This design was run with modified .lib files in place of the original ASAP7 PDK's. Gate delays, capacitances and power were changed (see the excerpt below), so these are not the results of the original ASAP7. The PDK's .lef, .gds and wire RC files are unchanged.

**src/rtl/pong_pkg.sv**
```systemverilog
// Shared Pong definitions: game state encoding, direction codes and default playfield geometry,
// so the ball engine, paddle controllers and renderer all agree on one layout.
package pong_pkg;

  typedef enum logic [1:0] {IDLE, SERVE, PLAY, GAME_OVER} state_t;

  localparam logic DIR_LEFT  = 1'b0;
  localparam logic DIR_RIGHT = 1'b1;
  localparam logic DIR_UP    = 1'b0;
  localparam logic DIR_DOWN  = 1'b1;

  localparam int DEF_COORD_W     = 10;
  localparam int DEF_SCORE_W     = 4;
  localparam int DEF_LEFT_FACE   = 155;
  localparam int DEF_RIGHT_FACE  = 775;
  localparam int DEF_TOP_WALL    = 45;
  localparam int DEF_BOT_WALL    = 505;
  localparam int DEF_CENTER_X    = 464;
  localparam int DEF_CENTER_Y    = 275;
  localparam int DEF_BALL_HALF   = 8;
  localparam int DEF_PADDLE_HALF = 50;
  localparam int DEF_SPEED_MAX   = 4;
  localparam int DEF_SERVE_TICKS = 60;
  localparam int DEF_WIN_SCORE   = 9;

endpackage

```
**src/rtl/paddle_hit_check.sv**
```systemverilog
// Combinational window compare: ball y within +/-WINDOW (inclusive) of paddle centre y.
// Zero latency, no flow control.
module paddle_hit_check #(
  parameter int COORD_W = 10,
  parameter int WINDOW  = 58
) (
  input  logic [COORD_W-1:0] ball_y,
  input  logic [COORD_W-1:0] paddle_y,
  output logic               in_window
);

  logic [COORD_W-1:0] diff;

  always_comb begin
    diff      = (ball_y >= paddle_y) ? (ball_y - paddle_y) : (paddle_y - ball_y);
    in_window = (32'(diff) <= 32'(WINDOW));
  end

endmodule

```
**src/rtl/ball_motion_ctrl.sv**
```systemverilog
// Pong ball engine: serve/play/game-over sequencing, wall and paddle bounces, speed-up and scoring.
// Registered outputs; a tick's effect shows the next cycle and cycles without tick hold all state.
module ball_motion_ctrl
  import pong_pkg::*;
#(
  parameter int COORD_W     = DEF_COORD_W,
  parameter int SCORE_W     = DEF_SCORE_W,
  parameter int LEFT_FACE   = DEF_LEFT_FACE,
  parameter int RIGHT_FACE  = DEF_RIGHT_FACE,
  parameter int TOP_WALL    = DEF_TOP_WALL,
  parameter int BOT_WALL    = DEF_BOT_WALL,
  parameter int CENTER_X    = DEF_CENTER_X,
  parameter int CENTER_Y    = DEF_CENTER_Y,
  parameter int BALL_HALF   = DEF_BALL_HALF,
  parameter int PADDLE_HALF = DEF_PADDLE_HALF,
  parameter int SPEED_MAX   = DEF_SPEED_MAX,
  parameter int SERVE_TICKS = DEF_SERVE_TICKS,
  parameter int WIN_SCORE   = DEF_WIN_SCORE
) (
  input  logic               clk,
  input  logic               rst_n,
  input  logic               tick,
  input  logic               start,
  input  logic [COORD_W-1:0] yposLeft,
  input  logic [COORD_W-1:0] yposRight,
  output logic [COORD_W-1:0] xpos,
  output logic [COORD_W-1:0] ypos,
  output logic [SCORE_W-1:0] scoreLeft,
  output logic [SCORE_W-1:0] scoreRight,
  output logic               serving,
  output logic               game_over,
  output logic               winner,
  output logic               hit,
  output logic               miss
);

  localparam int SW    = COORD_W + 2;
  localparam int CNT_W = (SERVE_TICKS > 0) ? $clog2(SERVE_TICKS + 1) : 1;
  localparam int SPD_W = $clog2(SPEED_MAX + 1);

  typedef logic signed [SW-1:0] scoord_t;

  localparam scoord_t MAX_C   = scoord_t'((1 << COORD_W) - 1);
  localparam scoord_t BH_S    = scoord_t'(BALL_HALF);
  localparam scoord_t TOP_S   = scoord_t'(TOP_WALL);
  localparam scoord_t BOT_S   = scoord_t'(BOT_WALL);
  localparam scoord_t LEFT_S  = scoord_t'(LEFT_FACE);
  localparam scoord_t RIGHT_S = scoord_t'(RIGHT_FACE);

  localparam logic [COORD_W-1:0] CX      = COORD_W'(CENTER_X);
  localparam logic [COORD_W-1:0] CY      = COORD_W'(CENTER_Y);
  localparam logic [COORD_W-1:0] Y_TOPRB = COORD_W'(TOP_WALL + BALL_HALF + 1);
  localparam logic [COORD_W-1:0] Y_BOTRB = COORD_W'(BOT_WALL - BALL_HALF - 1);
  localparam logic [COORD_W-1:0] X_LRB   = COORD_W'(LEFT_FACE + BALL_HALF + 1);
  localparam logic [COORD_W-1:0] X_RRB   = COORD_W'(RIGHT_FACE - BALL_HALF - 1);
  localparam logic [SCORE_W-1:0] WIN_S   = SCORE_W'(WIN_SCORE);
  localparam logic [CNT_W-1:0]   CNT_INI = CNT_W'(SERVE_TICKS);
  localparam logic [SPD_W-1:0]   SPD_ONE = SPD_W'(1);
  localparam logic [SPD_W-1:0]   SPD_TOP = SPD_W'(SPEED_MAX);

  function automatic logic [COORD_W-1:0] clamp(input scoord_t v);
    if (v < scoord_t'(0))  return '0;
    else if (v > MAX_C)    return '1;
    else                   return v[COORD_W-1:0];
  endfunction

  state_t             state_q, state_d;
  logic [COORD_W-1:0] xpos_q, xpos_d, ypos_q, ypos_d;
  logic [SCORE_W-1:0] score_l_q, score_l_d, score_r_q, score_r_d;
  logic [SPD_W-1:0]   speed_q, speed_d;
  logic [CNT_W-1:0]   cnt_q, cnt_d;
  logic xdir_q, xdir_d, ydir_q, ydir_d, winner_q, winner_d;
  logic hit_q, hit_d, miss_q, miss_d, serving_q, serving_d, over_q, over_d;

  scoord_t            step, nx, ny;
  logic               pad_l, pad_r, point_l, point_r;
  logic [SCORE_W-1:0] sl_inc, sr_inc;
  logic [SPD_W-1:0]   spd_up;

  paddle_hit_check #(.COORD_W(COORD_W), .WINDOW(PADDLE_HALF + BALL_HALF)) u_hit_l (
    .ball_y(ypos_q), .paddle_y(yposLeft), .in_window(pad_l)
  );
  paddle_hit_check #(.COORD_W(COORD_W), .WINDOW(PADDLE_HALF + BALL_HALF)) u_hit_r (
    .ball_y(ypos_q), .paddle_y(yposRight), .in_window(pad_r)
  );

  // Two guard bits keep candidate positions signed so edge compares never wrap.
  always_comb begin
    step   = $signed({{(SW-SPD_W){1'b0}}, speed_q});
    nx     = (xdir_q == DIR_RIGHT) ? $signed({2'b00, xpos_q}) + step : $signed({2'b00, xpos_q}) - step;
    ny     = (ydir_q == DIR_DOWN)  ? $signed({2'b00, ypos_q}) + step : $signed({2'b00, ypos_q}) - step;
    sl_inc = score_l_q + 1'b1;
    sr_inc = score_r_q + 1'b1;
    spd_up = (speed_q >= SPD_TOP) ? SPD_TOP : speed_q + 1'b1;
  end

  always_comb begin
    state_d   = state_q;
    xpos_d    = xpos_q;
    ypos_d    = ypos_q;
    score_l_d = score_l_q;
    score_r_d = score_r_q;
    speed_d   = speed_q;
    cnt_d     = cnt_q;
    xdir_d    = xdir_q;
    ydir_d    = ydir_q;
    winner_d  = winner_q;
    hit_d     = 1'b0;
    miss_d    = 1'b0;
    point_l   = 1'b0;
    point_r   = 1'b0;
    case (state_q)
      IDLE, GAME_OVER: begin
        if (start) begin
          state_d   = SERVE;
          score_l_d = '0;
          score_r_d = '0;
          speed_d   = SPD_ONE;
          cnt_d     = CNT_INI;
        end
      end
      SERVE: begin
        if (tick) begin
          if (cnt_q <= CNT_W'(1)) begin
            state_d = PLAY;
            cnt_d   = '0;
          end else begin
            cnt_d = cnt_q - 1'b1;
          end
        end
      end
      PLAY: begin
        if (tick) begin
          if (ny - BH_S <= TOP_S) begin
            ypos_d = Y_TOPRB;
            ydir_d = DIR_DOWN;
          end else if (ny + BH_S >= BOT_S) begin
            ypos_d = Y_BOTRB;
            ydir_d = DIR_UP;
          end else begin
            ypos_d = clamp(ny);
          end
          xpos_d = clamp(nx);
          if (nx - BH_S <= LEFT_S) begin
            if (pad_l) begin
              xpos_d  = X_LRB;
              xdir_d  = DIR_RIGHT;
              speed_d = spd_up;
              hit_d   = 1'b1;
            end else begin
              point_r = 1'b1;
            end
          end else if (nx + BH_S >= RIGHT_S) begin
            if (pad_r) begin
              xpos_d  = X_RRB;
              xdir_d  = DIR_LEFT;
              speed_d = spd_up;
              hit_d   = 1'b1;
            end else begin
              point_l = 1'b1;
            end
          end
          // A point recentres the ball, so it overrides the vertical update above.
          if (point_l || point_r) begin
            miss_d  = 1'b1;
            speed_d = SPD_ONE;
            xpos_d  = CX;
            ypos_d  = CY;
            ydir_d  = ~ydir_q;
            xdir_d  = point_r ? DIR_LEFT : DIR_RIGHT;
            if (point_r) score_r_d = sr_inc;
            else         score_l_d = sl_inc;
            if (point_r ? (sr_inc == WIN_S) : (sl_inc == WIN_S)) begin
              state_d  = GAME_OVER;
              winner_d = point_r;
            end else begin
              state_d = SERVE;
              cnt_d   = CNT_INI;
            end
          end
        end
      end
      default: state_d = IDLE;
    endcase
    serving_d = (state_d == SERVE);
    over_d    = (state_d == GAME_OVER);
  end

  always_ff @(posedge clk or negedge rst_n) begin
    if (!rst_n) begin
      state_q   <= IDLE;
      xpos_q    <= CX;
      ypos_q    <= CY;
      score_l_q <= '0;
      score_r_q <= '0;
      speed_q   <= SPD_ONE;
      cnt_q     <= '0;
      xdir_q    <= DIR_RIGHT;
      ydir_q    <= DIR_UP;
      winner_q  <= 1'b0;
      hit_q     <= 1'b0;
      miss_q    <= 1'b0;
      serving_q <= 1'b0;
      over_q    <= 1'b0;
    end else begin
      state_q   <= state_d;
      xpos_q    <= xpos_d;
      ypos_q    <= ypos_d;
      score_l_q <= score_l_d;
      score_r_q <= score_r_d;
      speed_q   <= speed_d;
      cnt_q     <= cnt_d;
      xdir_q    <= xdir_d;
      ydir_q    <= ydir_d;
      winner_q  <= winner_d;
      hit_q     <= hit_d;
      miss_q    <= miss_d;
      serving_q <= serving_d;
      over_q    <= over_d;
    end
  end

  assign xpos       = xpos_q;
  assign ypos       = ypos_q;
  assign scoreLeft  = score_l_q;
  assign scoreRight = score_r_q;
  assign serving    = serving_q;
  assign game_over  = over_q;
  assign winner     = winner_q;
  assign hit        = hit_q;
  assign miss       = miss_q;

endmodule

```
**config.mk**
```make
export PLATFORM = asap7
export DESIGN_NAME = ball_motion_ctrl
export DESIGN_NICKNAME = d
export VERILOG_FILES = /design/src/rtl/pong_pkg.sv /design/src/rtl/paddle_hit_check.sv /design/src/rtl/ball_motion_ctrl.sv
export SDC_FILE = /design/constraint.sdc
export NUM_CORES = 1
export LEC_CHECK = 0
export CORE_MARGIN = 1
export CORE_UTILIZATION = 49
export CORNER = WC
export DETAILED_ROUTE_END_ITERATION = 16
export DONT_BUFFER_PORTS = 1
export GPL_TIMING_DRIVEN = 0
export PLACE_DENSITY = 0.66
export SYNTH_ARGS = -nofsm -noshare
export SYNTH_HDL_FRONTEND = slang
export SYNTH_SLANG_ARGS = --single-unit
export TNS_END_PERCENT = 5
export WC_NLDM_LIB_FILES = /design/modified/asap7sc7p5t_AO_RVT_SS_nldm_211120.lib /design/modified/asap7sc7p5t_INVBUF_RVT_SS_nldm_220122.lib /design/modified/asap7sc7p5t_OA_RVT_SS_nldm_211120.lib /design/modified/asap7sc7p5t_SIMPLE_RVT_SS_nldm_211120.lib /design/modified/asap7sc7p5t_SEQ_RVT_SS_nldm_220123.lib
```
**constraint.sdc**
```tcl
# times in ps, capacitances in fF
create_clock -name clk -period 705 [get_ports clk]
set_input_delay 70.5 -clock clk [delete_from_list [all_inputs] [get_ports clk]]
set_output_delay 70.5 -clock clk [all_outputs]
set_load 10 [all_outputs]
```
**asap7_excerpts/config.mk**
```make
# Excerpt of asap7/config.mk
# A value set with ?= is a default, which the design's own settings replace.
export DONT_USE_CELLS          = *x1p*_ASAP7* *xp*_ASAP7*
export DONT_USE_CELLS          += SDF* ICG*
export MIN_ROUTING_LAYER       ?= M2
export MIN_CLK_ROUTING_LAYER   ?= M4
export MAX_ROUTING_LAYER       ?= M7
```
**asap7_excerpts/tech.lef**
```lef
# Excerpt of asap7/lef/asap7_tech_1x_201209.lef
LAYER M2
  TYPE ROUTING ;
  DIRECTION HORIZONTAL ;
  WIDTH 0.018 ;
  PITCH 0.045 0.036 ;
END M2
LAYER M3
  TYPE ROUTING ;
  DIRECTION VERTICAL ;
  PITCH 0.036 ;
  WIDTH 0.018 ;
END M3
LAYER M4
  TYPE ROUTING ;
  DIRECTION HORIZONTAL ;
  PITCH 0.048 ;
  WIDTH 0.024 ;
END M4
LAYER M5
  TYPE ROUTING ;
  DIRECTION VERTICAL ;
  PITCH 0.048 ;
  WIDTH 0.024 ;
END M5
LAYER M6
  TYPE ROUTING ;
  DIRECTION HORIZONTAL ;
  PITCH 0.064 ;
  WIDTH 0.032 ;
END M6
LAYER M7
  TYPE ROUTING ;
  DIRECTION VERTICAL ;
  PITCH 0.064 ;
  WIDTH 0.032 ;
  TYPE ROUTING ;
  DIRECTION VERTICAL ;
END M7
# Excerpt of asap7/lef/asap7sc7p5t_28_R_1x_220121a.lef
SITE asap7sc7p5t
  CLASS CORE ;
  SIZE 0.054 BY 0.270 ;
END asap7sc7p5t
```
**asap7_excerpts/setRC.tcl**
```tcl
# Excerpt of asap7/setRC.tcl
# Resistance in kohm and capacitance in fF, per um of wire. Final timing uses extracted values instead.
set_layer_rc -layer M2 -resistance 4.62311E-02 -capacitance 1.84542E-01
set_layer_rc -layer M3 -resistance 3.63251E-02 -capacitance 1.53955E-01
set_layer_rc -layer M4 -resistance 2.03083E-02 -capacitance 1.89434E-01
set_layer_rc -layer M5 -resistance 1.93005E-02 -capacitance 1.71593E-01
set_layer_rc -layer M6 -resistance 1.18619E-02 -capacitance 1.76146E-01
set_layer_rc -layer M7 -resistance 1.25311E-02 -capacitance 1.47030E-01
set_wire_rc -signal -resistance 3.23151E-02 -capacitance 1.73323E-01
set_wire_rc -clock -resistance 5.13971E-02 -capacitance 1.44549E-01
```
**asap7_excerpts/modified/cells.lib**
```liberty
/* modified .lib: these are not the original PDK's values */
/* Excerpt of the modified library that the flow read. Cells: for some kinds of gate, the type with
   the most total area after synthesis of run 1. It also covers part of the worst setup path after
   layout of run 1. Delay tables are given for some arcs of that path, cut to the rows and columns
   near its slews and loads. Where several tables fit an arc's edges, the slowest sets its delay;
   tables that set no delay on this path are left out. Further tables are examples, with their first
   few index points only. All files have the units and conditions of the first. Other cells,
   attributes and tables are omitted. */
/* /design/modified/asap7sc7p5t_AO_RVT_SS_nldm_211120.lib (modified) */
library (asap7sc7p5t_AO_RVT_SS_nldm_211120) {
  delay_model : table_lookup;
  capacitive_load_unit (1,ff);
  leakage_power_unit : "1pW";
  time_unit : "1ps";
  voltage_unit : "1V";
  input_threshold_pct_fall : 50;
  input_threshold_pct_rise : 50;
  nom_voltage : 0.63;
  output_threshold_pct_fall : 50;
  output_threshold_pct_rise : 50;
  slew_lower_threshold_pct_fall : 10;
  slew_lower_threshold_pct_rise : 10;
  slew_upper_threshold_pct_fall : 90;
  slew_upper_threshold_pct_rise : 90;
  lu_table_template (delay_template_7x7_x1) {
    variable_1 : input_net_transition;
    variable_2 : total_output_net_capacitance;
  }
  power_lut_template (power_template_7x7_x1) {
    variable_1 : input_transition_time;
    variable_2 : total_output_net_capacitance;
  }
  cell (AO211x2_ASAP7_75t_R) {
    area : 0.23328;
    pin (Y) {
      direction : output;
      function : "(A1 * A2) + (B) + (C)";
      max_capacitance : 92.16;
      timing () {
        related_pin : "A2";
        timing_sense : positive_unate;
        timing_type : combinational;
        cell_fall (delay_template_7x7_x1) {
          index_1 ("20, 40");
          index_2 ("1.44, 2.88, 5.76, 11.52");
          values ( \
            "34.5678, 39.1731, 46.6978, 59.858", \
            "37.7972, 42.4616, 49.9935, 63.1517" \
          );
        }
      }
    }
    pin (A1) {
      direction : input;
      capacitance : 1.15566;
      rise_capacitance : 1.14324;
      fall_capacitance : 1.15566;
    }
    pin (A2) {
      direction : input;
      capacitance : 1.08775;
      rise_capacitance : 1.08157;
      fall_capacitance : 1.08775;
    }
    pin (B) {
      direction : input;
      capacitance : 1.05216;
      rise_capacitance : 1.04053;
      fall_capacitance : 1.05216;
    }
    pin (C) {
      direction : input;
      capacitance : 1.10659;
      rise_capacitance : 1.10659;
      fall_capacitance : 1.10376;
    }
  }
  cell (AO21x1_ASAP7_75t_R) {
    area : 0.08748;
    leakage_power () {
      value : 2090.2;
    }
    pin (Y) {
      direction : output;
      function : "(A1 * A2) + (B)";
      max_capacitance : 46.08;
      internal_power () {
        related_pin : "B";
        when : "(!A1 * !A2)";
        rise_power (power_template_7x7_x1) {
          index_1 ("5, 10");
          index_2 ("0.72, 1.44");
          values ( \
            "0.0718336, 0.0741901", \
            "0.0697529, 0.0722005" \
          );
        }
      }
    }
    pin (A1) {
      direction : input;
      capacitance : 0.704873;
      rise_capacitance : 0.704873;
      fall_capacitance : 0.694672;
    }
    pin (A2) {
      direction : input;
      capacitance : 0.723705;
      rise_capacitance : 0.723379;
      fall_capacitance : 0.723705;
    }
    pin (B) {
      direction : input;
      capacitance : 0.724923;
      rise_capacitance : 0.719717;
      fall_capacitance : 0.724923;
    }
  }
}
/* /design/modified/asap7sc7p5t_INVBUF_RVT_SS_nldm_220122.lib (modified) */
library (asap7sc7p5t_INVBUF_RVT_SS_nldm_211120) {
  lu_table_template (delay_template_7x7_x1) {
    variable_1 : input_net_transition;
    variable_2 : total_output_net_capacitance;
  }
  cell (BUFx2_ASAP7_75t_R) {
    area : 0.0729;
    leakage_power () {
      value : 1904.76;
    }
    pin (Y) {
      direction : output;
      function : "A";
      max_capacitance : 92.16;
    }
    pin (A) {
      direction : input;
      capacitance : 0.673645;
      rise_capacitance : 0.673645;
      fall_capacitance : 0.673479;
    }
  }
  cell (BUFx3_ASAP7_75t_R) {
    area : 0.08748;
    pin (Y) {
      direction : output;
      function : "A";
      max_capacitance : 92.16;
      timing () {
        related_pin : "A";
        timing_sense : positive_unate;
        timing_type : combinational;
        cell_fall (delay_template_7x7_x1) {
          index_1 ("40, 80");
          index_2 ("2.88, 5.76, 11.52");
          values ( \
            "21.0097, 23.9609, 29.1592", \
            "26.6867, 29.7671, 35.0815" \
          );
        }
      }
    }
    pin (A) {
      direction : input;
      capacitance : 0.78165;
      rise_capacitance : 0.781582;
      fall_capacitance : 0.78165;
    }
  }
  cell (INVx1_ASAP7_75t_R) {
    area : 0.04374;
    leakage_power () {
      value : 579.87;
    }
    pin (Y) {
      direction : output;
      function : "!A";
      max_capacitance : 46.08;
      timing () {
        related_pin : "A";
        timing_sense : negative_unate;
        timing_type : combinational;
        cell_rise (delay_template_7x7_x1) {
          index_1 ("5, 10, 20");
          index_2 ("0.72, 1.44, 2.88");
          values ( \
            "8.34627, 12.2836, 20.0581", \
            "9.83262, 13.7971, 21.5805", \
            "12.7764, 16.8242, 24.6251" \
          );
        }
      }
    }
    pin (A) {
      direction : input;
      capacitance : 0.810272;
      rise_capacitance : 0.810272;
      fall_capacitance : 0.809357;
    }
  }
}
/* /design/modified/asap7sc7p5t_OA_RVT_SS_nldm_211120.lib (modified) */
library (asap7sc7p5t_OA_RVT_SS_nldm_211120) {
  lu_table_template (delay_template_7x7_x1) {
    variable_1 : input_net_transition;
    variable_2 : total_output_net_capacitance;
  }
  cell (OA211x2_ASAP7_75t_R) {
    area : 0.11664;
    leakage_power () {
      value : 1795.78;
    }
    pin (Y) {
      direction : output;
      function : "(A1 * B * C) + (A2 * B * C)";
      max_capacitance : 92.16;
      timing () {
        related_pin : "C";
        timing_sense : positive_unate;
        timing_type : combinational;
        when : "(A1 * A2 * B)";
        cell_fall (delay_template_7x7_x1) {
          index_1 ("20, 40, 80, 160");
          index_2 ("1.44, 2.88");
          values ( \
            "31.333, 34.6049", \
            "35.1929, 38.4464", \
            "43.0226, 46.2351", \
            "56.7674, 60.2337" \
          );
        }
      }
    }
    pin (A1) {
      direction : input;
      capacitance : 0.524921;
      rise_capacitance : 0.522063;
      fall_capacitance : 0.524921;
    }
    pin (A2) {
      direction : input;
      capacitance : 0.558427;
      rise_capacitance : 0.558427;
      fall_capacitance : 0.557905;
    }
    pin (B) {
      direction : input;
      capacitance : 0.423333;
      rise_capacitance : 0.423333;
      fall_capacitance : 0.417525;
    }
    pin (C) {
      direction : input;
      capacitance : 0.435181;
      rise_capacitance : 0.435181;
      fall_capacitance : 0.427192;
    }
  }
}
/* /design/modified/asap7sc7p5t_SIMPLE_RVT_SS_nldm_211120.lib (modified) */
library (asap7sc7p5t_SIMPLE_RVT_SS_nldm_211120) {
  lu_table_template (delay_template_7x7_x1) {
    variable_1 : input_net_transition;
    variable_2 : total_output_net_capacitance;
  }
  power_lut_template (power_template_7x7_x1) {
    variable_1 : input_transition_time;
    variable_2 : total_output_net_capacitance;
  }
  cell (AND2x2_ASAP7_75t_R) {
    area : 0.08748;
    leakage_power () {
      value : 1535.75;
    }
    pin (Y) {
      direction : output;
      function : "(A * B)";
      max_capacitance : 92.16;
      timing () {
        related_pin : "A";
        timing_sense : positive_unate;
        timing_type : combinational;
        cell_rise (delay_template_7x7_x1) {
          index_1 ("5, 10, 20");
          index_2 ("1.44, 2.88");
          values ( \
            "22.6653, 27.2099", \
            "23.8074, 28.3498", \
            "25.9057, 30.4339" \
          );
        }
      }
    }
    pin (A) {
      direction : input;
      capacitance : 0.599645;
      rise_capacitance : 0.599645;
      fall_capacitance : 0.585786;
    }
    pin (B) {
      direction : input;
      capacitance : 0.65712;
      rise_capacitance : 0.65645;
      fall_capacitance : 0.65712;
    }
  }
  cell (FAx1_ASAP7_75t_R) {
    area : 0.20412;
    pin (CON) {
      direction : output;
      function : "(!A * !B) + (!A * !CI) + (!B * !CI)";
      max_capacitance : 46.08;
      timing () {
        related_pin : "CI";
        timing_sense : negative_unate;
        timing_type : combinational;
        when : "(A * !B)";
        cell_fall (delay_template_7x7_x1) {
          index_1 ("20, 40, 80, 160");
          index_2 ("1.44, 2.88, 5.76");
          values ( \
            "23.2114, 32.7588, 51.5742", \
            "28.3113, 37.6368, 56.7226", \
            "37.3408, 48.1517, 67.0299", \
            "49.9365, 64.3306, 87.485" \
          );
        }
      }
    }
    pin (SN) {
      direction : output;
      function : "(A * B * !CI) + (A * !B * CI) + (!A * B * CI) + (!A * !B * !CI)";
      max_capacitance : 46.08;
    }
    pin (A) {
      direction : input;
      capacitance : 2.28673;
      rise_capacitance : 2.28673;
      fall_capacitance : 2.28224;
    }
    pin (B) {
      direction : input;
      capacitance : 2.50209;
      rise_capacitance : 2.5007;
      fall_capacitance : 2.50209;
    }
    pin (CI) {
      direction : input;
      capacitance : 1.8987;
      rise_capacitance : 1.89244;
      fall_capacitance : 1.8987;
    }
  }
  cell (MAJx2_ASAP7_75t_R) {
    area : 0.13122;
    leakage_power () {
      value : 2233.24;
    }
    pin (Y) {
      direction : output;
      function : "(A * B) + (A * C) + (B * C)";
      max_capacitance : 92.16;
    }
    pin (A) {
      direction : input;
      capacitance : 0.755997;
      rise_capacitance : 0.755608;
      fall_capacitance : 0.755997;
    }
    pin (B) {
      direction : input;
      capacitance : 1.42287;
      rise_capacitance : 1.41145;
      fall_capacitance : 1.42287;
    }
    pin (C) {
      direction : input;
      capacitance : 1.20036;
      rise_capacitance : 1.20036;
      fall_capacitance : 1.19804;
    }
  }
  cell (NAND2x1_ASAP7_75t_R) {
    area : 0.08748;
    leakage_power () {
      value : 836.318;
    }
    pin (Y) {
      direction : output;
      function : "(!A) + (!B)";
      max_capacitance : 46.08;
      timing () {
        related_pin : "A";
        timing_sense : negative_unate;
        timing_type : combinational;
        cell_rise (delay_template_7x7_x1) {
          index_1 ("10, 20, 40, 80");
          index_2 ("2.88, 5.76");
          values ( \
            "28.2037, 45.0427", \
            "31.424, 48.3526", \
            "38.3268, 54.921", \
            "51.2542, 68.8757" \
          );
        }
      }
    }
    pin (A) {
      direction : input;
      capacitance : 1.12838;
      rise_capacitance : 1.12838;
      fall_capacitance : 1.08875;
    }
    pin (B) {
      direction : input;
      capacitance : 1.12782;
      rise_capacitance : 1.12771;
      fall_capacitance : 1.12782;
    }
  }
  cell (NOR2x1_ASAP7_75t_R) {
    area : 0.08748;
    leakage_power () {
      value : 797.993;
    }
    pin (Y) {
      direction : output;
      function : "(!A * !B)";
      max_capacitance : 46.08;
      timing () {
        related_pin : "A";
        timing_sense : negative_unate;
        timing_type : combinational;
        cell_rise (delay_template_7x7_x1) {
          index_1 ("5, 10");
          index_2 ("0.72, 1.44, 2.88");
          values ( \
            "7.39069, 9.85524, 14.7306", \
            "8.2557, 10.7385, 15.6339" \
          );
        }
      }
    }
    pin (A) {
      direction : input;
      capacitance : 1.02482;
      rise_capacitance : 0.99527;
      fall_capacitance : 1.02482;
    }
    pin (B) {
      direction : input;
      capacitance : 1.04166;
      rise_capacitance : 1.04166;
      fall_capacitance : 1.03978;
    }
  }
  cell (OR3x1_ASAP7_75t_R) {
    area : 0.08748;
    leakage_power () {
      value : 1033.5;
    }
    pin (Y) {
      direction : output;
      function : "(A) + (B) + (C)";
      max_capacitance : 46.08;
    }
    pin (A) {
      direction : input;
      capacitance : 0.790818;
      rise_capacitance : 0.790818;
      fall_capacitance : 0.789752;
    }
    pin (B) {
      direction : input;
      capacitance : 0.7357;
      rise_capacitance : 0.726205;
      fall_capacitance : 0.7357;
    }
    pin (C) {
      direction : input;
      capacitance : 0.736451;
      rise_capacitance : 0.723586;
      fall_capacitance : 0.736451;
    }
  }
  cell (OR5x1_ASAP7_75t_R) {
    area : 0.11664;
    pin (Y) {
      direction : output;
      function : "(A) + (B) + (C) + (D) + (E)";
      max_capacitance : 46.08;
      timing () {
        related_pin : "C";
        timing_sense : positive_unate;
        timing_type : combinational;
        cell_fall (delay_template_7x7_x1) {
          index_1 ("10, 20");
          index_2 ("1.44, 2.88");
          values ( \
            "43.7081, 50.207", \
            "44.7728, 51.2522" \
          );
        }
      }
    }
    pin (A) {
      direction : input;
      capacitance : 0.695604;
      rise_capacitance : 0.695604;
      fall_capacitance : 0.692605;
    }
    pin (B) {
      direction : input;
      capacitance : 0.626024;
      rise_capacitance : 0.617044;
      fall_capacitance : 0.626024;
    }
    pin (C) {
      direction : input;
      capacitance : 0.623799;
      rise_capacitance : 0.612109;
      fall_capacitance : 0.623799;
    }
    pin (D) {
      direction : input;
      capacitance : 0.625643;
      rise_capacitance : 0.611873;
      fall_capacitance : 0.625643;
    }
    pin (E) {
      direction : input;
      capacitance : 0.679205;
      rise_capacitance : 0.664011;
      fall_capacitance : 0.679205;
    }
  }
  cell (TIEHIx1_ASAP7_75t_R) {
    area : 0.04374;
    leakage_power () {
      value : 1.16238;
    }
    pin (H) {
      direction : output;
      function : "1";
    }
  }
  cell (XNOR2x2_ASAP7_75t_R) {
    area : 0.16038;
    leakage_power () {
      value : 2394.37;
    }
    pin (Y) {
      direction : output;
      function : "(A * B) + (!A * !B)";
      max_capacitance : 92.16;
      timing () {
        related_pin : "A";
        timing_sense : positive_unate;
        timing_type : combinational;
        when : "B";
        cell_rise (delay_template_7x7_x1) {
          index_1 ("5, 10, 20");
          index_2 ("1.44, 2.88, 5.76");
          values ( \
            "18.3688, 21.7587, 27.616", \
            "19.1311, 22.5222, 28.3801", \
            "20.6335, 24.0185, 29.8781" \
          );
        }
      }
      internal_power () {
        related_pin : "B";
        when : "!A";
        rise_power (power_template_7x7_x1) {
          index_1 ("5, 10, 20");
          index_2 ("1.44, 2.88, 5.76");
          values ( \
            "0.375747, 0.381107, 0.386297", \
            "0.372308, 0.377556, 0.382766", \
            "0.368917, 0.374195, 0.37943" \
          );
        }
      }
    }
    pin (A) {
      direction : input;
      capacitance : 0.875125;
      rise_capacitance : 0.874336;
      fall_capacitance : 0.875125;
    }
    pin (B) {
      direction : input;
      capacitance : 0.833027;
      rise_capacitance : 0.833027;
      fall_capacitance : 0.750439;
    }
  }
}
/* /design/modified/asap7sc7p5t_SEQ_RVT_SS_nldm_220123.lib (modified) */
library (asap7sc7p5t_SEQ_RVT_SS_nldm_220123) {
  lu_table_template (delay_template_7x7) {
    variable_1 : input_net_transition;
    variable_2 : total_output_net_capacitance;
  }
  power_lut_template (passive_power_template_7x1) {
    variable_1 : input_transition_time;
  }
  cell (DFFASRHQNx1_ASAP7_75t_R) {
    area : 0.37908;
    leakage_power () {
      value : 4484.92;
    }
    pin (QN) {
      direction : output;
      function : "IQN";
      max_capacitance : 46.08;
      timing () {
        related_pin : "CLK";
        timing_sense : non_unate;
        timing_type : rising_edge;
        cell_fall (delay_template_7x7) {
          index_1 ("20, 40, 80");
          index_2 ("5.76, 11.52, 23.04");
          values ( \
            "72.7877, 91.0896, 123.658", \
            "76.6517, 94.9732, 127.53", \
            "82.8531, 101.177, 133.706" \
          );
        }
      }
    }
    pin (CLK) {
      direction : input;
      capacitance : 0.416623;
      rise_capacitance : 0.416623;
      fall_capacitance : 0.41606;
      internal_power () {
        when : "(!D * !RESETN * !SETN * !QN)";
        rise_power (passive_power_template_7x1) {
          index_1 ("5, 10");
          values ( \
            "0.157078, 0.155915" \
          );
        }
      }
    }
    pin (D) {
      direction : input;
      capacitance : 0.506699;
      rise_capacitance : 0.506699;
      fall_capacitance : 0.500825;
    }
    pin (RESETN) {
      direction : input;
      capacitance : 0.675864;
      rise_capacitance : 0.675864;
      fall_capacitance : 0.673023;
    }
    pin (SETN) {
      direction : input;
      capacitance : 0.985354;
      rise_capacitance : 0.985354;
      fall_capacitance : 0.984864;
    }
    ff (IQN,IQNN) {
      clear : "!SETN";
      clocked_on : "CLK";
      next_state : "!D";
      preset : "!RESETN";
    }
  }
}
```
Results with the modified .lib:
* Word-level counts from Yosys, hierarchy flattened
Index checks and enable logic that the tools add are counted.
** Storage, ports and cells
- Word-level logic and storage cells :: 154
- Bits of input ports :: 24
- Flip-flop bits (word level) :: 46
- Output and inout bits :: 33
** Cells by class
- Reduce and logical (&&, ||, !) cells :: 15
- Magnitude comparators :: 14
- Equality and inequality tests :: 18
- Bitwise operators :: 1
- Add/subtract/negate cells :: 16
- Muxes and demuxes :: 76
** Operators by type and width (count)
- 10-bit 2-to-1 mux :: 14
- 10-bit subtractor :: 4
- 6-bit 2-to-1 mux :: 6
- 1-bit 2-to-1 mux :: 28
- 4-bit 2-to-1 mux :: 7
- 12-bit by 5-bit adder with 12-bit output (second input constant) :: 2
- 12-bit by 11-bit greater-than comparator with 1-bit output (second input constant) :: 2
- 12-bit by 1-bit less-than comparator with 1-bit output (second input constant) :: 2
- 12-bit 2-to-1 mux :: 2
- 3-bit 2-to-1 mux :: 8
- 12-bit by 5-bit subtractor with 12-bit output (second input constant) :: 2
- 10-bit by 3-bit adder with 11-bit output :: 2
- 10-bit by 3-bit subtractor with 11-bit output :: 2
- 10-bit greater-or-equal comparator :: 2
- 10-bit by 6-bit <= comparator with 1-bit output (second input constant) :: 2
- 5-bit AND reduction :: 4
- 6-bit case mux with 3 select lines :: 1
- 4-bit case mux with 2 select lines :: 2
- 2-bit inequality test (second input constant) :: 7
- 12-bit by 10-bit greater-or-equal comparator with 1-bit output (second input constant) :: 1
- 12-bit by 11-bit greater-or-equal comparator with 1-bit output (second input constant) :: 1
- 12-bit by 7-bit <= comparator with 1-bit output (second input constant) :: 1
- 12-bit by 9-bit <= comparator with 1-bit output (second input constant) :: 1
- 2-bit 2-to-1 mux :: 6
- 22 further kinds :: 31

* Depth between registers and ports, before layout
Gate-level depths: netlist of run 1.
- Word-level depth :: 13
- Depth in mapped cells :: 16
- Depth with buffers taken out :: 14

* Cells and area by module
Synthesis of run 1 repeated with hierarchy kept, for this count alone.
** Second synthesis, totals
- Cell total of the unflattened synthesis :: 683
- Area total of the unflattened synthesis :: 83.573 um^2
** By module, submodules not included
- ball_motion_ctrl :: times used 1, cells each 401, area an instance 52.080 um^2, seq. area each 17.059 um^2
- paddle_hit_check (u_hit_l) :: times used 1, cells each 153, area an instance 16.388 um^2, seq. area each 0.000 um^2
- paddle_hit_check (u_hit_r) :: times used 1, cells each 129, area an instance 15.105 um^2, seq. area each 0.000 um^2

* Least setup slack after synthesis of run 1
Ideal clock, no wire load.
- Path kind :: register -> register
- Start point :: register ypos_q[1], in the netlist ypos[1]
- End point :: register cnt_q[5]
- Required time :: 686.3 ps
- Library setup time :: 18.7 ps
- Stages on the path, launching flop included :: 16
- Period minus slack after synthesis :: 723.7 ps
- Path slack :: -18.7 ps
- Path buffers :: 2
- Data arrival time :: 705.0 ps
- Path through :: DFFASRHQNx1 > BUFx2 > INVx1 > FAx1 > OA211x2 > OR5x1 > AOI211x1 > AO211x2 > AND3x1 > OA211x2 > AO211x2 > NAND2x2 > AOI22x1 > BUFx3 > AND3x1 > AO21x2
** On the way
- Cells in the longest elaborated chain, start to end :: 11
- Elaborated cells between the ends (all ways) :: 24
- Those cells by class :: add/sub: 4; order compare: 4; eq/ne: 2; mux: 12; reduce/logical: 2
** Ends and longest elaborated chain
- start: declaration :: RTL line ball_motion_ctrl.sv:68 : logic [COORD_W-1:0] xpos_q, xpos_d, ypos_q, ypos_d;
- start signal: assignment :: RTL line ball_motion_ctrl.sv:208 : ypos_q <= ypos_d;
- 10-bit subtractor / 10-bit greater-or-equal comparator (equally long branches) :: RTL line paddle_hit_check.sv:15 : diff = (ball_y >= paddle_y) ? (ball_y - paddle_y) : (paddle_y - ball_y);
- 10-bit 2-to-1 mux :: RTL line paddle_hit_check.sv:15
- 10-bit by 6-bit <= comparator with 1-bit output :: RTL line paddle_hit_check.sv:16 : in_window = (32'(diff) <= 32'(WINDOW));
- 1-bit 2-to-1 mux :: RTL line ball_motion_ctrl.sv:154 : if (pad_r) begin
- 1-bit 2-to-1 mux :: RTL line ball_motion_ctrl.sv:153 : end else if (nx + BH_S >= RIGHT_S) begin
- 1-bit 2-to-1 mux :: RTL line ball_motion_ctrl.sv:144 : if (nx - BH_S <= LEFT_S) begin
- 1-bit 2-to-1 mux :: RTL line ball_motion_ctrl.sv:133 : if (tick) begin
- 1-bit 2-to-1 mux :: RTL line ball_motion_ctrl.sv:112 : case (state_q)
- 1-bit logical OR :: RTL line ball_motion_ctrl.sv:164 : if (point_l || point_r) begin
- 2-bit inequality test (no line)
- 5-bit AND reduction (no line) *
- end signal: assignment :: RTL line ball_motion_ctrl.sv:212 : cnt_q <= cnt_d;
- end: declaration :: RTL line ball_motion_ctrl.sv:71 : logic [CNT_W-1:0] cnt_q, cnt_d;
Mark *: on every way between the ends. The rest lies on a longest branch, timed or not. The select of a mux whose other input is x is not followed.
A chain may end at the register's enable or synchronous reset.

* Final worst setup path of run 1
- Start point :: register ypos_q[0], in the netlist ypos[0]
- End point :: register cnt_q[5]
Same word-level chain as after synthesis.

* The excerpt's cells in the synthesized netlist of run 1
** Instances and area
- DFFASRHQNx1 :: count 45, area of all instances 17.059 um^2
- AO21x1 :: count 57, area of all instances 4.986 um^2
- XNOR2x2 :: count 28, area of all instances 4.491 um^2
- AND2x2 :: count 42, area of all instances 3.674 um^2
- NAND2x1 :: count 41, area of all instances 3.587 um^2
- OA211x2 :: count 27, area of all instances 3.149 um^2
- INVx1 :: count 61, area of all instances 2.668 um^2
- BUFx2 :: count 33, area of all instances 2.406 um^2
- OR3x1 :: count 27, area of all instances 2.362 um^2
- AO211x2 :: count 10, area of all instances 2.333 um^2
- MAJx2 :: count 15, area of all instances 1.968 um^2
- NOR2x1 :: count 21, area of all instances 1.837 um^2
- FAx1 :: count 6, area of all instances 1.225 um^2
- BUFx3 :: count 6, area of all instances 0.525 um^2
- OR5x1 :: count 4, area of all instances 0.467 um^2
- TIEHIx1 :: count 1, area of all instances 0.044 um^2
- other types (29) :: count 259, area of all instances 32.061 um^2
- all cells :: count 683, area of all instances 84.841 um^2

* Cell delays on the worst setup path of the routed design of run 1
Loads are pin plus wire capacitance. Wire resistance can move a delay away from a plain table lookup.
** Launch
- Path kind :: register -> register
- Clock arrival at the launching flip-flop :: 43.5 ps
** Arcs
- DFFASRHQNx1 :: arc CLK->QN, edges rise->fall, wire delay to the input 0.0 ps, input slew 22.7 ps, fanout 6, load 6.77 fF, cell delay 76.1 ps, arrival at the output 119.6 ps
- BUFx2 :: arc A->Y, edges fall->fall, wire delay to the input 0.5 ps, input slew 55.9 ps, fanout 10, load 11.79 fF, cell delay 36.4 ps, arrival at the output 156.5 ps
- NAND2x1 :: arc A->Y, edges fall->rise, wire delay to the input 0.6 ps, input slew 37.1 ps, fanout 2, load 3.13 fF, cell delay 38.7 ps, arrival at the output 195.8 ps
- FAx1 :: arc CI->CON, edges rise->fall, wire delay to the input 0.1 ps, input slew 52.6 ps, fanout 3, load 2.62 fF, cell delay 39.1 ps, arrival at the output 235.0 ps
- OA211x2 :: arc C->Y, edges fall->fall, wire delay to the input 0.3 ps, input slew 58.7 ps, fanout 2, load 2.11 fF, cell delay 40.3 ps, arrival at the output 275.7 ps
- OR5x1 :: arc C->Y, edges fall->fall, wire delay to the input 0.1 ps, input slew 14.6 ps, fanout 2, load 2.79 fF, cell delay 50.1 ps, arrival at the output 325.8 ps
- AO211x2 :: arc A2->Y, edges fall->fall, wire delay to the input 0.4 ps, input slew 28.4 ps, fanout 2, load 1.80 fF, cell delay 37.0 ps, arrival at the output 363.2 ps
- BUFx2 :: arc A->Y, edges fall->fall, wire delay to the input 0.2 ps, input slew 16.5 ps, fanout 10, load 9.26 fF, cell delay 27.0 ps, arrival at the output 390.5 ps
- NAND2x1 :: arc B->Y, edges fall->rise, wire delay to the input 1.1 ps, input slew 29.6 ps, fanout 2, load 2.71 fF, cell delay 31.0 ps, arrival at the output 422.7 ps
- AOI221x1 :: arc B1->Y, edges rise->fall, wire delay to the input 0.3 ps, input slew 46.2 ps, fanout 1, load 0.80 fF, cell delay 27.9 ps, arrival at the output 450.9 ps
- AO21x1 :: arc B->Y, edges fall->fall, wire delay to the input 0.1 ps, input slew 36.0 ps, fanout 2, load 2.41 fF, cell delay 42.2 ps, arrival at the output 493.2 ps
- AO211x2 :: arc A2->Y, edges fall->fall, wire delay to the input 0.2 ps, input slew 28.2 ps, fanout 3, load 5.82 fF, cell delay 47.1 ps, arrival at the output 540.4 ps
- NAND2x2 :: arc B->Y, edges fall->rise, wire delay to the input 2.0 ps, input slew 35.9 ps, fanout 9, load 9.89 fF, cell delay 45.9 ps, arrival at the output 588.4 ps
- AOI22x1 :: arc B2->Y, edges rise->fall, wire delay to the input 0.5 ps, input slew 76.5 ps, fanout 3, load 3.80 fF, cell delay 43.1 ps, arrival at the output 631.9 ps
- BUFx3 :: arc A->Y, edges fall->fall, wire delay to the input 0.2 ps, input slew 52.5 ps, fanout 10, load 10.51 fF, cell delay 28.8 ps, arrival at the output 661.0 ps
- NAND3x1 :: arc A->Y, edges fall->rise, wire delay to the input 2.2 ps, input slew 25.4 ps, fanout 1, load 0.79 fF, cell delay 19.5 ps, arrival at the output 682.7 ps
- AO21x2 :: arc A2->Y, edges rise->rise, wire delay to the input 0.1 ps, input slew 27.3 ps, fanout 1, load 0.55 fF, cell delay 28.6 ps, arrival at the output 711.3 ps
** End of the path
- Data arrival time :: 711.4 ps
- Required time :: 733.7 ps
- Path slack :: 22.3 ps

Results with the modified .lib:
==> results of run 1 <==
## cell families (layout without fill, tap and decap cells)
logic type | after synthesis | in the layout | synth area share, %
adder cells (fa/ha/maj) | 21 | 21 | 3.76
buffers and inverters | 101 | 111 | 6.77
XOR/XNOR | 45 | 45 | 8.52
other | 2 | 46 | 0.103
AND/OR/NAND/NOR | 245 | 245 | 27.2
flip-flops | 45 | 45 | 20.1
AO/OA/AOI/OAI | 224 | 224 | 33.6
## final timing paths
kind | end | slack (ps) | cells after the start
max in group asynchronous | xpos[6]$_DFFE_PN1P_ | 671 | 0
min in group clk | game_over$_DFF_PN0_ | 31 | 2
setup reg to reg | cnt_q[5]$_DFFE_PN0P_ | 22 | 16
hold / removal | speed_q[0]$_DFFE_PN1P_ | 6 | 0
hold reg to reg | cnt_q[2]$_DFFE_PN0P_ | 48 | 1
setup / recovery | cnt_q[5]$_DFFE_PN0P_ | 22 | 16
## layer usage
metal  wire length (µm)  vias to the layer above  global-route usage, %
M7                    0                        -                      0
M6                    0                        0                      0
M5                   57                        0                   2.39
M4                  165                       42                   2.14
M3                  979                      355                   21.1
M2                  708                     3701                   22.7
M1                    -                     2525                      -
## registers in the layout, indices dropped and copies added (netlist names), 2 cells and up
register / count
cnt_q: 6
scoreRight: 4
state_q: 2
xpos: 10
ypos: 9
scoreLeft: 4
speed_q: 3
## layout make-up
cell class | count | area, µm²
fill | 927 | 79.6
multi-input combinational | 535 | 62.0
sequential | 45 | 17.1
buffer | 40 | 3.08
tap | 96 | 2.80
inverter | 61 | 2.70
tie | 46 | 2.01
clock buffer | 5 | 0.510
clock inverter | 3 | 0.233
timing repair buffer | 2 | 0.146
## power by group
| part | internal, mW | switching (mW) |
|---|---|---|
| combinational | 0.132 | 0.197 |
| clock | 0.00949 | 0.0216 |
| sequential | 0.0491 | 0.0212 |
| total | 0.191 | 0.240 |
## cell usage in the layout, fill, tap and decap left out, drive strengths merged, types with 4 or more instances in the layout
master,count
AND2,42
AND3,31
AND4,18
AND5,6
AO21,59
AO211,10
AO22,7
AO221,5
AO31,5
AO32,7
AOI21,20
AOI211,14
AOI22,7
BUF,47
DFFASRHQN,45
FA,6
INV,64
MAJ,15
NAND2,43
NAND3,5
NOR2,21
NOR3,4
OA21,25
OA211,27
OA31,4
OAI21,15
OAI22,10
OR2,25
OR3,27
OR4,19
OR5,4
TIEHI,45
XNOR2,29
XOR2,16
## repair_timing
action | in CTS | in global routing
gates resized for setup | 0 | 1
setup buffers | 2 | 0
endpoints found under the setup margin | 25 | 2
## metrics by stage
stage | cell area (µm²) | hold WS (ps)
after floorplan | 86.8 | 45.5
after global placement | 89.6 | 47.6
after detailed placement | 89.6 | 47.4
after CTS | 90.5 | 4.58
after global routing | 90.5 | 6.02
final | 90.5 | 6.00
## worst reg2reg max path: cells and delay by family, from the launching register on
family,cells,stage delay (ps)
buffers and inverters,3,93
AOI/OAI and AO/OA,7,268
adders and majority gates,1,39
DFF,1,76
and+or+nand+nor,5,191
==> impl_metrics.json, run 1 <==
{
  "n_antenna_cell": 0,
  "global_route.usage.total_pct": 10.0,
  "startpoint_type": "flip-flop",
  "hold_viol": 0,
  "cts_sinks": 45,
  "synthMostInstantiatedCell": "INVx1",
  "layout_min_cycle_time_ps": 683,
  "final_cells": 833,
  "postRouteAntennaNets": 0,
  "required_ps": 734,
  "power_density_nw_per_um2": 4770,
  "r2r_start": "ypos[0]$_DFFE_PN1P_",
  "crit_buf_inv": 3,
  "crit_family": "compound AO/OA/AOI/OAI gates",
  "syn_avg_cell_area_um2": 0.124,
  "die_width_um": 15.2,
  "core_um2": 170,
  "synth_top_cells_by_count": "61 x INVx1, 57 x AO21x1, 45 x DFFASRHQNx1, 42 x AND2x2, 41 x NAND2x1",
  "cp_slowest_cell": "DFFASRHQNx1",
  "leakage_nw": 955,
  "first_pass_iters": 4,
  "synth_ff_type": "DFFASRHQNx1",
  "clk_latency_ps": 44,
  "async_flop_share_pct": 100,
  "end_kind": "flip-flop",
  "fin_nets": 766,
  "pre_cts_slack_ps": -37.5,
  "die_y_um": 15.2,
  "ys_seq_elements": 45,
  "fin_ws_ps": 22.3,
  "numPortBuffers": 0,
  "vias": 6623,
  "setup_tns_ps": 0,
  "row_count": 48,
  "worstPathArrival_ps": 711,
  "fmax_ghz": 1.46,
  "fp.dieArea_um2": 230,
  "first_iter_violations": 135,
  "min_period_over_period_pct": 96.8,
  "hpwl_um": 1510,
  "ys_types": 45,
  "grt_pass1_wl_um": 3010,
  "crit_start": "ypos[0]$_DFFE_PN1P_",
  "cts_buffers": 5,
  "place_inst": 823,
  "area_growth_pct": 6.65,
  "cts_hold_buf": 0,
  "min_path_type": "in -> async",
  "start_util_pct": 49.9,
  "cp_max_fo": 10,
  "yosysSeqAreaShare_pct": 20.1,
  "drv_slew": 0,
  "finalClockSkew_ps": 3.90,
  "setup_viol": 0,
  "relSlewSlack_pct": 42.0,
  "synth_top_area_share_pct": 20.1,
  "synthCells": 683,
  "clockBufferDepth": 2,
  "wl_per_cell_um": 2.29,
  "layout-drive-gt1-share_pct": 35.5,
  "io_pins": 57,
  "crit_chain": "BUFx2 > NAND2x1 > FAx1 > OA211x2 > OR5x1 > AO211x2 > BUFx2 > NAND2x1 > AOI221x1 > AO21x1 > AO211x2 > NAND2x2 > AOI22x1 > BUFx3 > NAND3x1 > AO21x2",
  "root_buffer": "BUFx4",
  "worst_pin_slew_ps": 186,
  "finalPower_uw": 432,
  "crit_path_max_incr_delay_ps": 76,
  "cts.htree.levels": 2,
  "synth_area_leaders": "DFFASRHQNx1 20%, AO21x1 5.9%, XNOR2x2 5.3%, AND2x2 4.3%, NAND2x1 4.2%",
  "vdd_ir_drop_max_mv": 1.31,
  "finalWeightedCongestion": 0.581,
  "ys_warn_count": 1,
  "status": "finished clean",
  "grt_max_degree": 46,
  "rsz0062_at_grt": "false",
  "wl_um": 1910,
  "crit_type": "reg -> reg",
  "path_clk_slew_ps": 23,
  "final_core_utilization_pct": 53.2,
  "cts_tree": "done",
  "yosysTopAreaCell": "DFFASRHQNx1",
  "viasPerCell": 7.95,
  "drc_errors": 0,
  "grt_pass1_vias": 6052,
  "synthesis.area_um2": 84.8,
  "grt.overflow.total": 0,
  "maxCapViolations": 0
}
No activity file was read; power rests on OpenSTA's default activity.
==> run 2: changes to the inputs <==
--- a/config.mk
+++ b/config.mk
@@ -7,2 +7,3 @@
 export LEC_CHECK = 0
+export CORE_ASPECT_RATIO = 1.25
 export CORE_MARGIN = 1
@@ -12,2 +13,3 @@
 export DONT_BUFFER_PORTS = 1
+export GPL_ROUTABILITY_DRIVEN = 0
 export GPL_TIMING_DRIVEN = 0
--- a/constraint.sdc
+++ b/constraint.sdc
@@ -4,2 +4,2 @@
 set_output_delay 70.5 -clock clk [all_outputs]
-set_load 10 [all_outputs]
+set_load 2 [all_outputs]
Results with the modified .lib:
==> impl_metrics.json, run 2 (synthesis results as in run 1) <==
{
  "status": "finished clean",
  "rsz0062_at_grt": "false",
  "worstPathArrival_ps": 712,
  "finalClockSkew_ps": 4.62,
  "grt_max_degree": 46,
  "end_kind": "flip-flop",
  "required_ps": 735,
  "min_period_over_period_pct": 96.8,
  "wl_per_cell_um": 2.30,
  "final_core_utilization_pct": 53.4,
  "fin_nets": 766,
  "regToRegEndpoint": "cnt_q[5]$_DFFE_PN0P_",
  "hold_viol": 0,
  "drc_errors": 0,
  "min_path_type": "in -> async",
  "wl_m4_um": 140,
  "finalPower_uw": 415,
  "regToRegSetupSlack_ps": 22,
  "final_cell_mix": "60 x INVx1, 57 x AO21x1, 45 x DFFASRHQNx1, 45 x TIEHIx1, 42 x AND2x2",
  "wl_um": 1950,
  "startpoint_type": "flip-flop",
  "first_pass_iters": 4,
  "fmax_ghz": 1.46,
  "die_y_um": 16.7,
  "worst_pin_slew_ps": 120,
  "crit_type": "reg -> reg",
  "leakage_nw": 964,
  "layout_min_cycle_time_ps": 683,
  "nFillCells": 979,
  "vias": 6676,
  "hpwl_um": 1550,
  "r2r_start": "ypos[0]$_DFFE_PN1P_",
  "path_clk_slew_ps": 24,
  "numPortBuffers": 0,
  "die_width_um": 13.8,
  "ff2ff_path_depth": 16,
  "relSlewSlack_pct": 62.5,
  "power_density_nw_per_um2": 4550,
  "clockBufferDepth": 2,
  "cts_hold_buf": 0,
  "first_iter_violations": 134,
  "grt_pass1_wl_um": 3040,
  "cts_sinks": 45,
  "n_antenna_cell": 0,
  "cts.htree.levels": 2,
  "wl_m3_um": 1100,
  "root_buffer": "BUFx4",
  "global_route.usage.total_pct": 9.99,
  "vdd_ir_drop_max_mv": 1.24,
  "place_inst": 835,
  "final_common_cell": "INVx1",
  "cp_max_fo": 10,
  "fp.dieArea_um2": 230,
  "cts_tree": "done",
  "start_util_pct": 49.7,
  "maxCapViolations": 0,
  "largest_reg_flops": 10,
  "cts_buffers": 5,
  "viasPerCell": 7.90,
  "grt_pass1_vias": 6177,
  "io_pins": 57,
  "core_um2": 171,
  "setup_viol": 0,
  "row_count": 54,
  "grt.overflow.total": 0,
  "layout-drive-gt1-share_pct": 35.4,
  "top_layer": "M5",
  "postRouteAntennaNets": 0,
  "clk_latency_ps": 45,
  "drv_slew": 0,
  "area_growth_pct": 7.51,
  "m2_length_um": 664,
  "final_cells": 845
}
-- run 2: changes by cell type in the layout (fill, tap and decap cells not counted) --
| cell | change |
|---|---|
| BUFx24 | +1 |
| INVx5 | -1 |
| BUFx4f | +1 |
| INVx2 | -2 |
| INVx1 | +1 |
-- run 2: per-stage QoR --
| stage | hold WS, ps | cell area [µm²] | setup TNS (ps) | setup slack [ps] |
|---|---|---|---|---|
| finish | 3.93 | 91.2 | 0 | 22.3 |
| global route | 1.30 | 91.2 | 0 | 4.86 |
| CTS | 2.56 | 91.2 | 0 | 17.0 |
| floorplan | 45.5 | 86.8 | 0 | 45.4 |
| detailed placement | 48.4 | 89.9 | -330 | -36.1 |
| global placement | 48.4 | 89.9 | -244 | -30.3 |
-- run 2: power by group --
| group | internal, mW | switching [mW] | total, mW |
|---|---|---|---|
| clock | 0.0185 | 0.0213 | 0.0398 |
| combinational | 0.132 | 0.172 | 0.304 |
| sequential | 0.0491 | 0.0214 | 0.0707 |
-- run 2: worst max path at each step --
stage                                start              endpoint  slack [ps]
finish                 ypos[0]$_DFFE_PN1P_  cnt_q[5]$_DFFE_PN0P_          22
CTS                 speed_q[1]$_DFFE_PN0P_     serving$_DFF_PN0_          17
floorplan              ypos[1]$_DFFE_PN1P_  cnt_q[5]$_DFFE_PN0P_          45
global placement       ypos[1]$_DFFE_PN1P_  cnt_q[5]$_DFFE_PN0P_         -30
global route           ypos[0]$_DFFE_PN1P_   ypos[0]$_DFFE_PN1P_           5
detailed placement     ypos[1]$_DFFE_PN1P_  cnt_q[5]$_DFFE_PN0P_         -36
-- run 2: cell type report --
| type | instances | area (µm²) | share of cell area (%) |
|---|---|---|---|
| multi-input cells | 535 | 62.0 | 67.9 |
| tie cells | 46 | 2.01 | 2.21 |
| repair buffers | 2 | 0.146 | 0.160 |
| plain buffers | 40 | 3.08 | 3.37 |
| clock inverters | 1 | 0.0729 | 0.0799 |
| inverters | 61 | 2.68 | 2.94 |
| well taps | 108 | 3.15 | 3.45 |
| flip-flops and latches | 45 | 17.1 | 18.7 |
| clock buffers | 7 | 1.06 | 1.17 |
-- run 2: layer usage --
| layer | track usage, % | up-vias |
|---|---|---|
| M4 | 2.06 | 38 |
| M1 | - | 2525 |
| M3 | 23.8 | 338 |
| M6 | 0 | 0 |
| M2 | 20.0 | 3775 |
| M7 | 0 | - |
| M5 | 1.81 | 0 |
-- run 2: critical path, cell delays in order, from the launching register on --
cell,delay (ps)
DFFASRHQNx1,78
BUFx2,38
NAND2x1,39
FAx1,39
OA211x2,39
OR5x1,49
AO211x2,37
BUFx2,27
NAND2x1,30
AOI221x1,28
AO21x1,43
AO211x2,49
NAND2x2,48
AOI22x1,38
BUFx3,29
NAND3x1,19
AO21x2,29
-- run 2: repair_timing --
item                       4_1_cts  5_1_grt
pin swaps                        0        1
setup endpoints to repair       25        4
gates resized for setup          0        1
setup buffers                    2        0
==> run 3: changes to the inputs <==
CORE_UTILIZATION = 50   (was 49)
PLACE_DENSITY = 0.68   (was 0.66)
REMOVE_ABC_BUFFERS = 1   (was default)
Results with the modified .lib:
==> impl_metrics.json, run 3 (synthesis results as in run 1) <==
{
  "status": "finished clean",
  "n_antenna_cell": 0,
  "io_pins": 57,
  "final_cells": 812,
  "viasPerCell": 8.03,
  "worstPathArrival_ps": 712,
  "largest_reg_flops": 10,
  "required_ps": 730,
  "multi_input_area_um2": 62.2,
  "crit_family": "compound AO/OA/AOI/OAI gates",
  "crit_chain": "INVx2 > FAx1 > INVx1 > MAJx2 > AO32x1 > XNOR2x2 > AO21x1 > OR4x1 > AO21x1 > AO22x1 > AO21x2 > AO22x2 > AOI211x1",
  "wl_per_cell_um": 2.32,
  "grt_pass1_wl_um": 2980,
  "vdd_ir_drop_max_mv": 1.41,
  "leakage_nw": 921,
  "wl_m4_um": 164,
  "cpMostUsedCell": "AO21x1",
  "area_growth_pct": 4.98,
  "wl_m3_um": 1060,
  "crit_buf_inv": 2,
  "nFillCells": 900,
  "finalClockSkew_ps": 4.22,
  "seqCellArea_um2": 17.1,
  "global_route.usage.total_pct": 10.1,
  "first_pass_iters": 3,
  "wl_um": 1890,
  "clockBufferDepth": 2,
  "clk_latency_ps": 45,
  "fin_nets": 735,
  "crit_type": "reg -> reg",
  "maxCapViolations": 0,
  "grt.overflow.total": 0,
  "cts_buffers": 5,
  "cts_tree": "done",
  "numPortBuffers": 0,
  "layout-drive-gt1-share_pct": 32.9,
  "fmax_ghz": 1.45,
  "crit_path_max_incr_delay_ps": 95,
  "relSlewSlack_pct": 17.8,
  "power_density_nw_per_um2": 4600,
  "hold_viol": 0,
  "grt_max_degree": 46,
  "cts_sinks": 45,
  "postRouteAntennaNets": 0,
  "startpoint_type": "flip-flop",
  "start_util_pct": 51.1,
  "die_width_um": 13.7,
  "worst_pin_slew_ps": 263,
  "m2_length_um": 617,
  "final_cell_mix": "60 x INVx1, 57 x AO21x1, 45 x DFFASRHQNx1, 45 x TIEHIx1, 42 x AND2x2",
  "vias": 6519,
  "rsz0062_at_grt": "false",
  "finalPower_uw": 410,
  "path_clk_slew_ps": 23,
  "cp_max_fo": 9,
  "drv_slew": 0,
  "final_core_utilization_pct": 53.6,
  "first_iter_violations": 116,
  "grt_pass1_vias": 6130,
  "end_kind": "flip-flop",
  "cts.htree.levels": 2,
  "setup_viol": 0,
  "layout_min_cycle_time_ps": 688,
  "core_um2": 166,
  "place_inst": 793,
  "cts_hold_buf": 0,
  "root_buffer": "BUFx4",
  "row_count": 53,
  "fp.dieArea_um2": 226,
  "min_period_over_period_pct": 97.6,
  "hpwl_um": 1440,
  "die_y_um": 16.6,
  "drc_errors": 0,
  "final_common_cell": "INVx1",
  "min_path_type": "in -> async",
  "cp_slowest_cell": "DFFASRHQNx1"
}
## run 3: cell types whose count changed in the layout (fill, tap and decap cells not counted), sizes merged
| cell | delta |
|---|---|
| BUF | -31 |
## run 3: worst paths after layout
path	startpoint	endpoint	slack, ps	cells past startpoint
hold / removal	rst_n	xpos[4]$_DFFE_PN1P_	4	0
setup reg to reg	speed_q[1]$_DFFE_PN0P_	serving$_DFF_PN0_	17	13
min in group clk	start	game_over$_DFF_PN0_	30	2
hold reg to reg	cnt_q[2]$_DFFE_PN0P_	cnt_q[2]$_DFFE_PN0P_	48	1
setup / recovery	speed_q[1]$_DFFE_PN0P_	serving$_DFF_PN0_	17	13
max in group asynchronous	rst_n	speed_q[0]$_DFFE_PN1P_	672	0
## run 3: layer usage
| layer | vias to the layer above | global-route usage (%) | part of all wire (%) |
|---|---|---|---|
| M4 | 45 | 2.30 | 8.7 |
| M2 | 3652 | 20.5 | 33 |
| M5 | 0 | 2.17 | 2.6 |
| M3 | 359 | 23.3 | 56 |
| M1 | 2463 | - | - |
| M7 | - | 0 | 0 |
| M6 | 0 | 0 | 0 |
## run 3: layout make-up
cell class                      instances  area share [%]
Inverter                               61            3.01
Tie cell                               46            2.26
Clock inverter                          1          0.0818
Multi-Input combinational cell        535            69.8
Clock buffer                            7            1.19
Sequential cell                        45            19.2
Timing Repair Buffer                   11            1.01
Tap cell                              106            3.47
## run 3: repair_timing
item	4_1_cts	5_1_grt
pin swaps	1	0
endpoints found under the setup margin	27	10
setup buffers	6	5
resized for setup	1	2
## run 3: worst reg2reg max path: cells and delay by family, from the launching register on
kind                       cells  stage delay (ps)
buffers and inverters          2               76
xor gates and xnor gates       1               29
DFF                            1               95
adders and majority gates      2              105
and+or+nand+nor                1               39
AOI/OAI and AO/OA              7              324
## run 3: report_power, final
group	internal (mW)	switching, mW
Sequential	0.0492	0.0309
Clock	0.0185	0.0217
Combinational	0.129	0.160
## run 3: metrics by stage
step	setup slack, ps	cell area, µm²	hold slack, ps	TNS [ps]
after floorplan	-11.8	83.7	45.5	-18.6
after global placement	-86.7	86.8	48.1	-791
after detailed placement	-92.9	86.8	48.8	-917
after CTS	4.02	88.6	2.17	0
after global routing	1.43	89.1	1.06	0
final	17.2	89.1	4.11	0
